`src/rtl/fpga_spi_pkg.sv`:
```
// Shared types and sizing for the fabric-side SPI slave.
package fpga_spi_pkg;

  typedef enum logic {
    StIdle,
    StShift
  } spi_state_e;

  localparam int unsigned BYTE_W      = 8;
  localparam int unsigned SYNC_STAGES = 2;

endpackage

```
`src/rtl/spi_sync_edge.sv`:
```
// Multi-stage synchronizer for one asynchronous input, with edge flags derived from the
// last synchronizer stage and one extra history flop.
module spi_sync_edge
  import fpga_spi_pkg::*;
#(
  parameter int unsigned Stages = SYNC_STAGES
) (
  input  logic clk_sys,
  input  logic rst,
  input  logic din,
  output logic dout,
  output logic rise,
  output logic fall
);

  logic [Stages-1:0] sync_q;
  logic              last_q;

  always_ff @(posedge clk_sys or posedge rst) begin
    if (rst) begin
      sync_q <= '0;
      last_q <= 1'b0;
    end else begin
      sync_q <= {sync_q[Stages-2:0], din};
      last_q <= sync_q[Stages-1];
    end
  end

  // Both terms come straight from flops, so the edge flags are glitch-free.
  assign dout = sync_q[Stages-1];
  assign rise = dout & ~last_q;
  assign fall = ~dout & last_q;

endmodule

```
`src/rtl/fpga_spi_slave.sv`:
```
// SPI mode-0 slave oversampled on clk_sys; byte framing by csn and by an inter-bit timeout,
// since the master may keep csn low for ever.
module fpga_spi_slave
  import fpga_spi_pkg::*;
#(
  parameter int unsigned TIMEOUT = 30
) (
  input  logic              clk_sys,
  input  logic              rst,
  input  logic              spi_csn,
  input  logic              spi_sck,
  input  logic              spi_mosi,
  output logic              spi_miso,
  output logic [BYTE_W-1:0] rx_data,
  output logic              rx_vld,
  input  logic [BYTE_W-1:0] tx_data,
  input  logic              tx_vld,
  output logic              tx_rdy,
  output logic              err_abort
);

  localparam logic [7:0] ToLast  = 8'(TIMEOUT - 1);
  localparam logic [2:0] BitLast = 3'(BYTE_W - 1);

  logic sck_rise, sck_fall, csn_s, mosi_s;
  logic csn_rise, csn_fall, mosi_rise, mosi_fall, sck_s;

  spi_sync_edge #(.Stages(SYNC_STAGES)) u_sync_sck (
    .clk_sys (clk_sys),
    .rst     (rst),
    .din     (spi_sck),
    .dout    (sck_s),
    .rise    (sck_rise),
    .fall    (sck_fall)
  );

  spi_sync_edge #(.Stages(SYNC_STAGES)) u_sync_csn (
    .clk_sys (clk_sys),
    .rst     (rst),
    .din     (spi_csn),
    .dout    (csn_s),
    .rise    (csn_rise),
    .fall    (csn_fall)
  );

  spi_sync_edge #(.Stages(SYNC_STAGES)) u_sync_mosi (
    .clk_sys (clk_sys),
    .rst     (rst),
    .din     (spi_mosi),
    .dout    (mosi_s),
    .rise    (mosi_rise),
    .fall    (mosi_fall)
  );

  logic unused_edges;
  assign unused_edges = ^{sck_s, sck_fall, csn_rise, csn_fall, mosi_rise, mosi_fall};

  spi_state_e        state_q, state_d;
  logic [2:0]        bit_cnt_q, bit_cnt_d;
  logic [7:0]        to_cnt_q, to_cnt_d;
  logic [BYTE_W-2:0] shift_q, shift_d;
  logic [BYTE_W-1:0] rx_data_q, rx_data_d;
  logic              rx_vld_q, rx_vld_d;
  logic              err_abort_q, err_abort_d;
  logic [BYTE_W-1:0] tx_buf_q, tx_buf_d;
  logic              tx_full_q, tx_full_d;
  logic [BYTE_W-1:0] tx_sh_q, tx_sh_d;

  always_comb begin
    state_d     = state_q;
    bit_cnt_d   = bit_cnt_q;
    to_cnt_d    = to_cnt_q;
    shift_d     = shift_q;
    rx_data_d   = rx_data_q;
    rx_vld_d    = 1'b0;
    err_abort_d = 1'b0;
    tx_buf_d    = tx_buf_q;
    tx_full_d   = tx_full_q;
    tx_sh_d     = tx_sh_q;

    if (tx_vld && !tx_full_q) begin
      tx_buf_d  = tx_data;
      tx_full_d = 1'b1;
    end

    unique case (state_q)
      StIdle: begin
        if (sck_rise && !csn_s) begin
          shift_d   = {{(BYTE_W-2){1'b0}}, mosi_s};
          bit_cnt_d = 3'd1;
          to_cnt_d  = '0;
          tx_sh_d   = {tx_sh_q[BYTE_W-2:0], 1'b0};
          state_d   = StShift;
        end else if (tx_full_q) begin
          tx_sh_d   = tx_buf_q;
          tx_full_d = 1'b0;
        end
      end
      StShift: begin
        if (csn_s) begin
          err_abort_d = 1'b1;
          shift_d     = '0;
          tx_sh_d     = '0;
          state_d     = StIdle;
        end else if (sck_rise) begin
          shift_d   = {shift_q[BYTE_W-3:0], mosi_s};
          bit_cnt_d = bit_cnt_q + 3'd1;
          to_cnt_d  = '0;
          tx_sh_d   = {tx_sh_q[BYTE_W-2:0], 1'b0};
          if (bit_cnt_q == BitLast) begin
            rx_data_d = {shift_q, mosi_s};
            rx_vld_d  = 1'b1;
            shift_d   = '0;
            tx_sh_d   = '0;
            state_d   = StIdle;
          end
        end else if (to_cnt_q == ToLast) begin
          err_abort_d = 1'b1;
          shift_d     = '0;
          tx_sh_d     = '0;
          state_d     = StIdle;
        end else begin
          to_cnt_d = to_cnt_q + 8'd1;
        end
      end
      default: state_d = StIdle;
    endcase
  end

  always_ff @(posedge clk_sys or posedge rst) begin
    if (rst) begin
      state_q     <= StIdle;
      bit_cnt_q   <= '0;
      to_cnt_q    <= '0;
      shift_q     <= '0;
      rx_data_q   <= '0;
      rx_vld_q    <= 1'b0;
      err_abort_q <= 1'b0;
      tx_buf_q    <= '0;
      tx_full_q   <= 1'b0;
      tx_sh_q     <= '0;
    end else begin
      state_q     <= state_d;
      bit_cnt_q   <= bit_cnt_d;
      to_cnt_q    <= to_cnt_d;
      shift_q     <= shift_d;
      rx_data_q   <= rx_data_d;
      rx_vld_q    <= rx_vld_d;
      err_abort_q <= err_abort_d;
      tx_buf_q    <= tx_buf_d;
      tx_full_q   <= tx_full_d;
      tx_sh_q     <= tx_sh_d;
    end
  end

  assign spi_miso  = tx_sh_q[BYTE_W-1] & ~csn_s;
  assign rx_data   = rx_data_q;
  assign rx_vld    = rx_vld_q;
  assign tx_rdy    = ~tx_full_q;
  assign err_abort = err_abort_q;

endmodule

```
`config.mk`:
```
export PLATFORM = ihp-sg13g2
export DESIGN_NAME = fpga_spi_slave
export DESIGN_NICKNAME = d
export VERILOG_FILES = /design/src/rtl/fpga_spi_pkg.sv /design/src/rtl/spi_sync_edge.sv /design/src/rtl/fpga_spi_slave.sv
export SDC_FILE = /design/constraint.sdc
export NUM_CORES = 1
export LEC_CHECK = 0
export ABC_CLOCK_PERIOD_IN_PS = 1300
export BUFFER_PORTS_ARGS = -buffer_cell sg13g2_buf_2
export CELL_PAD_IN_SITES_DETAIL_PLACEMENT = 0
export CELL_PAD_IN_SITES_GLOBAL_PLACEMENT = 1
export CORE_UTILIZATION = 43
export DETAILED_ROUTE_END_ITERATION = 6
export GPL_ROUTABILITY_DRIVEN = 0
export HOLD_SLACK_MARGIN = 0.05
export MAX_ROUTING_LAYER = Metal4
export PLACE_DENSITY_LB_ADDON = 0.1
export SYNTH_ARGS = -nofsm -noshare
export SYNTH_HDL_FRONTEND = slang
export SYNTH_HIERARCHICAL = 1
export SYNTH_SLANG_ARGS = --single-unit
```
`constraint.sdc`:
```
create_clock -name clk_sys -period 1.3 [get_ports clk_sys]
set_input_delay 0.195 -clock clk_sys [delete_from_list [all_inputs] [get_ports clk_sys]]
set_output_delay 0.195 -clock clk_sys [all_outputs]
set_load 0.05 [all_outputs]
```
==> results of run 1 <==
-- registers in the layout (all words and copies together), names as in the netlist, 3 cells and up --
register,cells
rx_data,8
to_cnt_q,8
tx_buf_q,8
tx_sh_q,8
shift_q,7
bit_cnt_q,3
-- cell type report --
type	count	area share, %
sequential	53	54.64
multi-input combinational	133	30.70
timing repair buffer	47	9.278
clock buffer	9	2.749
inverter	20	2.291
clock inverter	3	0.3436
-- routing by layer --
| layer | GRT usage (%) | vias to the layer above |
|---|---|---|
| Metal4 | 0 | 0 |
| Metal5 | - | - |
| Metal3 | 8.950 | 18 |
| Metal1 | - | 879 |
| Metal2 | 13.45 | 733 |
-- repair_timing --
item                                   4_1_cts  5_1_grt
hold buffers                                 3        0
setup endpoints to repair                    0        7
endpoints found under the hold margin        3        0
resized for setup                            0        1
-- through the flow --
stage / utilization (%) / area (µm²) / total power [mW] / instances
finish: 50.85 / 4752 / 3.443 / 265
global route: 50.85 / 4752 / 3.591 / 265
CTS: 50.83 / 4750 / 3.478 / 265
detailed placement: 48.74 / 4554 / 2.869 / 250
global placement: 48.74 / 4554 / 2.852 / 250
floorplan: - / 4262 / 2.766 / 214
-- how the worst max path moves through the flow --
stage	startpoint	end	slack [ps]	cells after the start
after floorplan	rst	bit_cnt_q[0]$_DFFE_PP0P_	90	1
after global placement	u_sync_sck/sync_q[1]$_DFF_PP0_	tx_sh_q[4]$_DFFE_PP0P_	140	6
after detailed placement	u_sync_sck/sync_q[1]$_DFF_PP0_	tx_sh_q[1]$_DFFE_PP0P_	80	6
after CTS	u_sync_sck/sync_q[1]$_DFF_PP0_	tx_sh_q[1]$_DFFE_PP0P_	60	6
after global routing	u_sync_sck/sync_q[1]$_DFF_PP0_	rx_data[7]$_DFFE_PP0P_	30	5
final	u_sync_sck/sync_q[1]$_DFF_PP0_	tx_sh_q[1]$_DFFE_PP0P_	140	6
-- power breakdown --
part	internal [mW]	switching [mW]
clock network	0.262	0.337
logic	0.158	0.178
registers	2.43	0.0795
total	2.85	0.595
-- worst max-delay path: cells and delay by family (launching register included) --
kind	cells	cell delay, ps
multiplexers	1	190
AND/OR/NAND/NOR	3	420
flip-flops	1	180
AO/OA/AOI/OAI	1	90
buffers and inverters	1	160
==> results.txt, run 1 <==
----------------------------------------------------
[Run status]
  Status ... complete, no violations

[Power]
  Leak pwr ... 309.6 nW
  Ratio of total power to cell area ... 724.6 nW/µm²
  Peak supply drop ... 4.732 mV

[Timing]
  Final period util ... 89.19%
  Slew of the pin with the lowest slew margin ... 246.8 ps
  Unrepaired setup endpoints after global routing ... false
  PnR worst setup slack ... 140.6 ps
  Final Max Slew Viols ... 0
  Final Hold Slack ... 122.9 ps
  Final critical delay including setup and external delays ... 1159 ps
  Worst setup skew after layout ... 6.355 ps
  Peak Freq ... 0.8625 GHz
  Final Hold Fails ... 0
  Setup violation total in the final timing report ... 0
  Max transition margin ... 90.16%
  Final total negative setup slack ... 0 ps
  Number of max-fanout violations in the final report ... 0

[Route]
  Antenna-violating nets left ... 0
  Iteration count of the initial detailed-routing pass ... 4
  Post-route Metal2 wirelength ... 3.529 mm
  DRC marker count from the first detailed-route iteration ... 116
  DRT Wirelength ... 6.672 mm
  Top Metal Used ... Metal4
  Via count of the routed design ... 1630
  Via density ... 6.151
  DRC Markers ... 0
  Amount of wire on Metal3 after detailed routing ... 3.022 mm
  DR WL/cell ... 25.18 µm
  Amount of wire on Metal4 after detailed routing ... 120 µm

[Layout]
  NumNets Final ... 278
  Sequential Area ... 2596 µm²
  Area Growth Syn to Fin ... 11.49%
  Fraction of final layout cells sized beyond drive strength 1 ... 17.74%
  Top library cells by usage in the layout, fill and taps aside ... sg13g2_dfrbpq_1, sg13g2_o21ai_1, sg13g2_buf_2
  Multi-input gate area ... 1459 µm²
  Commonest non-fill, non-tap cell in the layout ... sg13g2_dfrbpq_1
  Number of fillers in the final layout ... 529
  Ant. Diodes ... 0

[Clock network]
  Sinks on the clock net ... 53
  Post-CTS Setup Bufs ... 0
  Clock tree from TritonCTS ... done
  Clock slew at reported path FFs ... 50 ps
  Htree depth ... 3
  Clock insertion delay at the later pin of the skew report ... 230 ps
  Number of CTS-inserted buffers ... 9
  Clock root buffer ... sg13g2_buf_4
  Buffer levels on the longest clock path ... 2

[Floorplan]
  Count of boundary I/O pins ... 26
  Initial core utilization ... 45.61%
  Total core area ... 9344 µm²
  Standard-cell rows ... 25
  Chip Width ... 134.6 µm
  Tap Count ... 0
  Die area ... 18110 µm²
  Vertical die dimension ... 134.6 µm

[Setup path]
  Critical R2R Launch ... u_sync_sck/sync_q[1]$_DFF_PP0_
  Crit path cell chain ... nor2b_1 > nor2b_2 > nor2_1 > a22oi_1 > buf_2 > mux2_1
  Category of the most critical setup path ... reg -> reg
  Largest fanout on the critical path ... 8
  Type of destination of the critical path ... flop
  Max stage delay cell, worst path ... sg13g2_mux2_1
  Slowest Stage Delay on Critical Path ... 190 ps
  Endpoint of the most critical register-to-register path ... tx_sh_q[1]$_DFFE_PP0P_
  Data required, critical path ... 1420 ps
  Kind of start point of the critical path ... flop
  Internal reg-to-reg setup slack ... 140 ps
  Data arrival time at the worst-slack endpoint ... 1280 ps
  Register-to-Register Path Depth ... 6

[GRT]
  First-pass GRT wire length ... 10.97 mm
  Vias in the first global route ... 1754
  Total routing usage reported by global routing ... 7.604%
  Initial antenna violation count ... 0
  Maximum number of pins on one net before global-route repair ... 9
  Overflow left after global routing ... 0

[Run]
  # Max-Cap Violations ... 0

[Logic synthesis]
  Yosys warning total ... 6
  Mapped Area ... 4262 µm²
  Total nets after synthesis ... 228
  Synth Area per Inst ... 19.92 µm²
  Number of instances in the synthesized netlist ... 214

[Place]
  Placement-stage worst setup slack ... 77.57 ps
  HPWL Detailed ... 4.992 mm
  Count of buffers inserted at the top-level ports ... 25

[Min path]
  Worst Min Path Start ... tx_data[6]
  Hold Crit Endpoint ... tx_buf_q[6]$_DFFE_PP0P_
  Hold depth ... 3
  Worst Hold Class ... in -> reg

----------------------------------------------------
Power figures use the tool's default switching activity.
==> run 2, diff against run 1 <==
- ABC_CLOCK_PERIOD_IN_PS: 1300 -> 1100
- CORE_UTILIZATION: 43 -> 48
- clock period: 1.3 -> 1.1 ns (I/O delays scaled with it)
==> run 2 against run 1 <==
Clock power up 18%. Die area is 7.8% lower. Register-to-register slack lost 70 ps. Non-clock buffer count up 19. Final area rose by 4.6%. Combinational power up 32%. Critical path depth unchanged. Hold slack lost 30 ps. First-iteration DRC count shrank 6.9%. Utilization up 7.7 points. Critical endpoint is now rx_data[2]$_DFFE_PP0P_. Highest routed layer unchanged.
==> results.txt, run 2 (synthesized netlist as in run 1, its figures left out) <==
----------------------------------------------------
[Run status]
  Status ... complete, no violations

[Floorplan]
  Vertical die dimension ... 129.2 µm
  Tap Count ... 0
  Standard-cell rows ... 24
  Total core area ... 8491 µm²
  Count of boundary I/O pins ... 26
  Die area ... 16700 µm²
  Chip Width ... 129.2 µm
  Initial core utilization ... 50.19%

[Timing]
  Setup violation total in the final timing report ... 0
  Final Hold Slack ... 93.02 ps
  Max transition margin ... 85.63%
  Final critical delay including setup and external delays ... 1033 ps
  Worst setup skew after layout ... 3.962 ps
  Slew of the pin with the lowest slew margin ... 360.3 ps
  Final period util ... 93.94%
  Final Hold Fails ... 0
  Unrepaired setup endpoints after global routing ... true
  Number of max-fanout violations in the final report ... 0
  Final Max Slew Viols ... 0
  Peak Freq ... 0.9677 GHz

[Setup path]
  Data arrival time at the worst-slack endpoint ... 1150 ps
  Category of the most critical setup path ... reg -> reg
  Largest fanout on the critical path ... 5
  Data required, critical path ... 1210 ps
  Kind of start point of the critical path ... flop
  Type of destination of the critical path ... flop

[Power]
  Leak pwr ... 249.4 nW
  Design Power ... 4.111 mW
  Register share of total power ... 72.0%
  Internal power of the cells ... 3.398 mW
  Switching component of the power ... 0.7122 mW
  Peak supply drop ... 4.763 mV
  Ratio of total power to cell area ... 826.9 nW/µm²
  Clock share of power ... 17.2%
  Logic gate share of total power ... 10.8%
  Switching Share ... 17.33%

[Route]
  Amount of wire on Metal3 after detailed routing ... 2.969 mm
  DRC Markers ... 0
  Post-route Metal2 wirelength ... 3.523 mm
  Via density ... 6.123
  DR WL/cell ... 23.48 µm
  DRT Wirelength ... 6.668 mm
  Antenna-violating nets left ... 0
  DRC marker count from the first detailed-route iteration ... 108
  Amount of wire on Metal4 after detailed routing ... 175 µm
  Via count of the routed design ... 1739
  Iteration count of the initial detailed-routing pass ... 4

[GRT]
  Total routing usage reported by global routing ... 8.438%
  Vias in the first global route ... 1874
  Overflow left after global routing ... 0
  Maximum number of pins on one net before global-route repair ... 9
  First-pass GRT wire length ... 11.25 mm
  Initial antenna violation count ... 0

[Layout]
  Post-route cell area ... 4971 µm²
  Post-route insts no fill ... 284
  Util after Layout ... 58.55%
  Top library cells by usage in the layout, fill and taps aside ... sg13g2_dfrbpq_1, sg13g2_buf_2, sg13g2_o21ai_1
  Area Growth Syn to Fin ... 16.65%
  Fraction of final layout cells sized beyond drive strength 1 ... 21.13%
  Commonest non-fill, non-tap cell in the layout ... sg13g2_dfrbpq_1
  Ant. Diodes ... 0
  NumNets Final ... 297

[Clock network]
  Buffer levels on the longest clock path ... 2
  Number of CTS-inserted buffers ... 9
  Clock root buffer ... sg13g2_buf_4
  Htree depth ... 3
  Clock slew at reported path FFs ... 50 ps
  Clock insertion delay at the later pin of the skew report ... 230 ps
  Sinks on the clock net ... 53
  Clock tree from TritonCTS ... done

[Place]
  Placed inst area ... 4679 µm²
  Count of buffers inserted at the top-level ports ... 25
  HPWL Detailed ... 5.005 mm
  Dpl cells ... 262

[Min path]
  Worst Hold Class ... in -> reg

[Run]
  # Max-Cap Violations ... 0

----------------------------------------------------
[run 2: changes by cell type in the layout (fill, tap and decap cells not counted), sizes merged]
cell / previous run / this run
buf: 53 / 72
[run 2: repair_timing]
action	in CTS	in global routing
gates cloned	0	0
hold buffers	3	0
setup buffers	1	6
pin swaps	0	4
hold endpoints to repair	3	0
gates resized for setup	3	10
setup endpoints to repair	14	22
[run 2: cell type report]
type | instances | area [µm²]
clock buffer | 9 | 130.6
clock inverter | 3 | 16.33
fill | 437 | 3520
inverter | 20 | 110.7
multi-input combinational | 133 | 1466
sequential | 53 | 2602
timing repair buffer | 66 | 645.9
[run 2: power groups by stage]
| stage | registers [mW] | clock network, mW | logic (mW) |
|---|---|---|---|
| after floorplan | 2.97 | 0 | 0.295 |
| after global placement | 2.98 | 0 | 0.408 |
| after detailed placement | 2.99 | 0 | 0.423 |
| after CTS | 2.96 | 0.728 | 0.429 |
| after global routing | 2.98 | 0.803 | 0.494 |
| final | 2.96 | 0.706 | 0.444 |
[run 2: worst paths after layout]
check	startpoint	endpoint	slack (ps)	cells after the start
max	u_sync_sck/sync_q[1]$_DFF_PP0_	rx_data[2]$_DFFE_PP0P_	70	6
min	tx_data[4]	tx_buf_q[4]$_DFFE_PP0P_	90	3
max reg2reg	u_sync_sck/sync_q[1]$_DFF_PP0_	rx_data[2]$_DFFE_PP0P_	70	6
min reg2reg	u_sync_csn/sync_q[0]$_DFF_PP0_	u_sync_csn/sync_q[1]$_DFF_PP0_	200	0
max in group asynchronous	rst	rx_data[3]$_DFFE_PP0P_	590	3
min in group asynchronous	rst	u_sync_csn/sync_q[0]$_DFF_PP0_	190	2
[run 2: metrics by stage]
stage	TNS, ps	setup WS, ps
floorplan	0	92.07
global placement	0	12.61
detailed placement	-305.1	-40.14
CTS	0	7.424
global route	-7.810	-7.810
finish	0	66.65
[run 2: per-layer routing]
layer / share of wire [%] / track usage, % / vias up
Metal1: - / - / 917
Metal2: 53 / 15.30 / 791
Metal3: 45 / 9.494 / 31
Metal4: 2.6 / 0.2002 / 0
Metal5: 0 / - / -
[run 2: worst max-delay path: stages, from the launching register on]
cell	delay (ps)
sg13g2_dfrbpq_1	180
sg13g2_nor2b_2	120
sg13g2_buf_2	100
sg13g2_nand2b_2	90
sg13g2_nor2_2	120
sg13g2_buf_4	140
sg13g2_mux2_1	160
==> run 3, diff against run 2 <==
- CORE_ASPECT_RATIO: unset -> 0.8
- SLEW_MARGIN: unset -> 20
==> run 3 against run 2 <==
Clock skew grew 5.4 ps. Setup slack got worse by 16 ps. Routed wire length rose by 1.3%. Final area shrank 1.2%. Utilization grew 0.61 points. Sequential share of layout area increased by 0.51 points. Critical endpoint is now tx_sh_q[1]$_DFFE_PP0P_. Global-route usage shrank 0.22 points. Hold slack got worse by 8.0 ps. Largest power group unchanged. Highest routed layer unchanged. Non-clock buffer count shrank 4. Sequential power barely moved. Clock-buffer cell count stayed put.
==> results.txt, run 3 (synthesized netlist as in run 1, its figures left out) <==
----------------------------------------------------
[Clock network]
  Sinks on the clock net ... 53
  Clock tree from TritonCTS ... done
  Number of CTS-inserted buffers ... 9
  Clock insertion delay at the later pin of the skew report ... 240 ps
  Htree depth ... 3
  Clock root buffer ... sg13g2_buf_4
  Buffer levels on the longest clock path ... 2
  Clock slew at reported path FFs ... 50 ps

[Power]
  Clock share of power ... 17.4%
  Leak pwr ... 240.4 nW
  Switching component of the power ... 0.7112 mW
  Internal power of the cells ... 3.387 mW
  Register share of total power ... 72.0%
  Switching Share ... 17.35%
  Ratio of total power to cell area ... 834.1 nW/µm²
  Peak supply drop ... 6.737 mV
  Logic gate share of total power ... 10.6%

[Layout]
  Ant. Diodes ... 0
  Commonest non-fill, non-tap cell in the layout ... sg13g2_dfrbpq_1
  Area Growth Syn to Fin ... 15.28%
  Fraction of final layout cells sized beyond drive strength 1 ... 20.00%
  Post-route cell area ... 4913 µm²
  Top library cells by usage in the layout, fill and taps aside ... sg13g2_dfrbpq_1, sg13g2_buf_2, sg13g2_o21ai_1
  NumNets Final ... 293
  Number of fillers in the final layout ... 424

[Setup path]
  Largest fanout on the critical path ... 8
  Category of the most critical setup path ... reg -> reg
  Data required, critical path ... 1220 ps
  Crit path cell chain ... nor2b_1 > nor2b_2 > nor2_1 > a22oi_1 > buf_8 > mux2_1
  Slowest Stage Delay on Critical Path ... 180 ps
  Gate family responsible for the most delay along the worst path ... simple AND/OR/NAND/NOR gates
  Internal reg-to-reg setup slack ... 50 ps
  Type of destination of the critical path ... flop
  Max stage delay cell, worst path ... sg13g2_dfrbpq_1
  Data arrival time at the worst-slack endpoint ... 1170 ps
  Buf/Inv on CP ... 1
  Kind of start point of the critical path ... flop

[Floorplan]
  Chip Width ... 140.4 µm
  Count of boundary I/O pins ... 26
  Tap Count ... 0
  Die area ... 16740 µm²
  Initial core utilization ... 51.31%
  Total core area ... 8306 µm²
  Vertical die dimension ... 119.3 µm
  Standard-cell rows ... 21

[Place]
  Count of buffers inserted at the top-level ports ... 25
  Placed inst area ... 4634 µm²
  HPWL Detailed ... 4.982 mm

[Timing]
  Final Hold Fails ... 0
  Number of max-fanout violations in the final report ... 0
  Worst setup skew after layout ... 9.333 ps
  Final period util ... 95.40%
  Slew of the pin with the lowest slew margin ... 240.8 ps
  Final Max Slew Viols ... 0
  Max transition margin ... 90.39%
  Setup violation total in the final timing report ... 0
  Peak Freq ... 0.9529 GHz
  Final total negative setup slack ... 0 ps
  Final critical delay including setup and external delays ... 1049 ps

[GRT]
  Initial antenna violation count ... 0
  Maximum number of pins on one net before global-route repair ... 9
  Overflow left after global routing ... 0
  First-pass GRT wire length ... 10.81 mm
  Vias in the first global route ... 1735
  Total routing usage reported by global routing ... 8.218%

[Route]
  Via count of the routed design ... 1687
  Antenna-violating nets left ... 0
  Iteration count of the initial detailed-routing pass ... 4
  Via density ... 6.025
  DRC marker count from the first detailed-route iteration ... 99
  DR WL/cell ... 24.13 µm
  DRT Wirelength ... 6.755 mm
  DRC Markers ... 0

[Run]
  # Max-Cap Violations ... 0

[Min path]
  Worst Hold Class ... in -> reg

[Run status]
  Status ... complete, no violations

----------------------------------------------------
run 3: changes by cell type in the layout (fill, tap and decap cells not counted):
cell	delta
sg13g2_nor2b_2	-1
sg13g2_nor2b_1	+1
sg13g2_buf_8	-1
sg13g2_buf_1	-4
sg13g2_buf_4	-1
sg13g2_dfrbpq_1	+3
sg13g2_dfrbpq_2	-3
sg13g2_buf_2	+2
run 3: worst reg2reg max path, stage delays in order (launching register included):
cell	delay [ps]
sg13g2_dfrbpq_1	180
sg13g2_nor2b_1	120
sg13g2_nor2b_2	160
sg13g2_nor2_1	70
sg13g2_a22oi_1	120
sg13g2_buf_8	120
sg13g2_mux2_1	160
run 3: stage by stage:
step           util [%]  cells  worst slack, ps  hold WS, ps  power (mW)
2_1_floorplan         -    214            92.07        183.6       3.267
3_3_place_gp      55.79    258            48.69        186.7       3.392
3_5_place_dp      55.79    258            11.34        186.2       3.408
4_1_cts           58.15    273            7.178        78.37       4.112
5_1_grt           59.15    280           -12.15        65.53       4.243
6_report          59.15    280            50.58        84.97       4.098
run 3: timing repair:
item / in CTS / in global routing
endpoints found under the hold margin: 3 / 0
pin swaps: 1 / 5
setup buffers: 0 / 7
hold buffers: 3 / 0
cloned: 0 / 0
resized for setup: 0 / 4
setup endpoints to repair: 2 / 22
run 3: layout make-up:
type | count | area, µm² | area share, %
clock inverter | 3 | 16.33 | 0.3323
clock buffer | 9 | 130.6 | 2.659
multi-input combinational | 133 | 1462 | 29.76
timing repair buffer | 62 | 596.9 | 12.15
sequential | 53 | 2596 | 52.84
inverter | 20 | 110.7 | 2.253
run 3: power groups by stage:
stage               Clock [mW]  Sequential (mW)  Combinational (mW)
floorplan                    0             2.97               0.295
global placement             0             2.98               0.411
detailed placement           0             2.98               0.425
CTS                      0.731             2.95               0.431
global route             0.795             2.97               0.482
finish                   0.711             2.95               0.435
run 3: final timing paths:
check,from,cells after the start,endpoint
min reg2reg,u_sync_mosi/sync_q[0]$_DFF_PP0_,0,u_sync_mosi/sync_q[1]$_DFF_PP0_
min,tx_data[7],3,tx_buf_q[7]$_DFFE_PP0P_
max,u_sync_sck/sync_q[1]$_DFF_PP0_,6,tx_sh_q[1]$_DFFE_PP0P_
max reg2reg,u_sync_sck/sync_q[1]$_DFF_PP0_,6,tx_sh_q[1]$_DFFE_PP0P_
min in group asynchronous,rst,2,u_sync_mosi/sync_q[1]$_DFF_PP0_
max in group asynchronous,rst,3,shift_q[3]$_DFFE_PP0P_
run 3: layer usage:
metal	vias to the layer above	routed length, µm	global-route usage (%)
Metal5	-	0	-
Metal4	0	74	0
Metal3	17	3020	9.318
Metal1	907	-	-
Metal2	763	3660	14.97
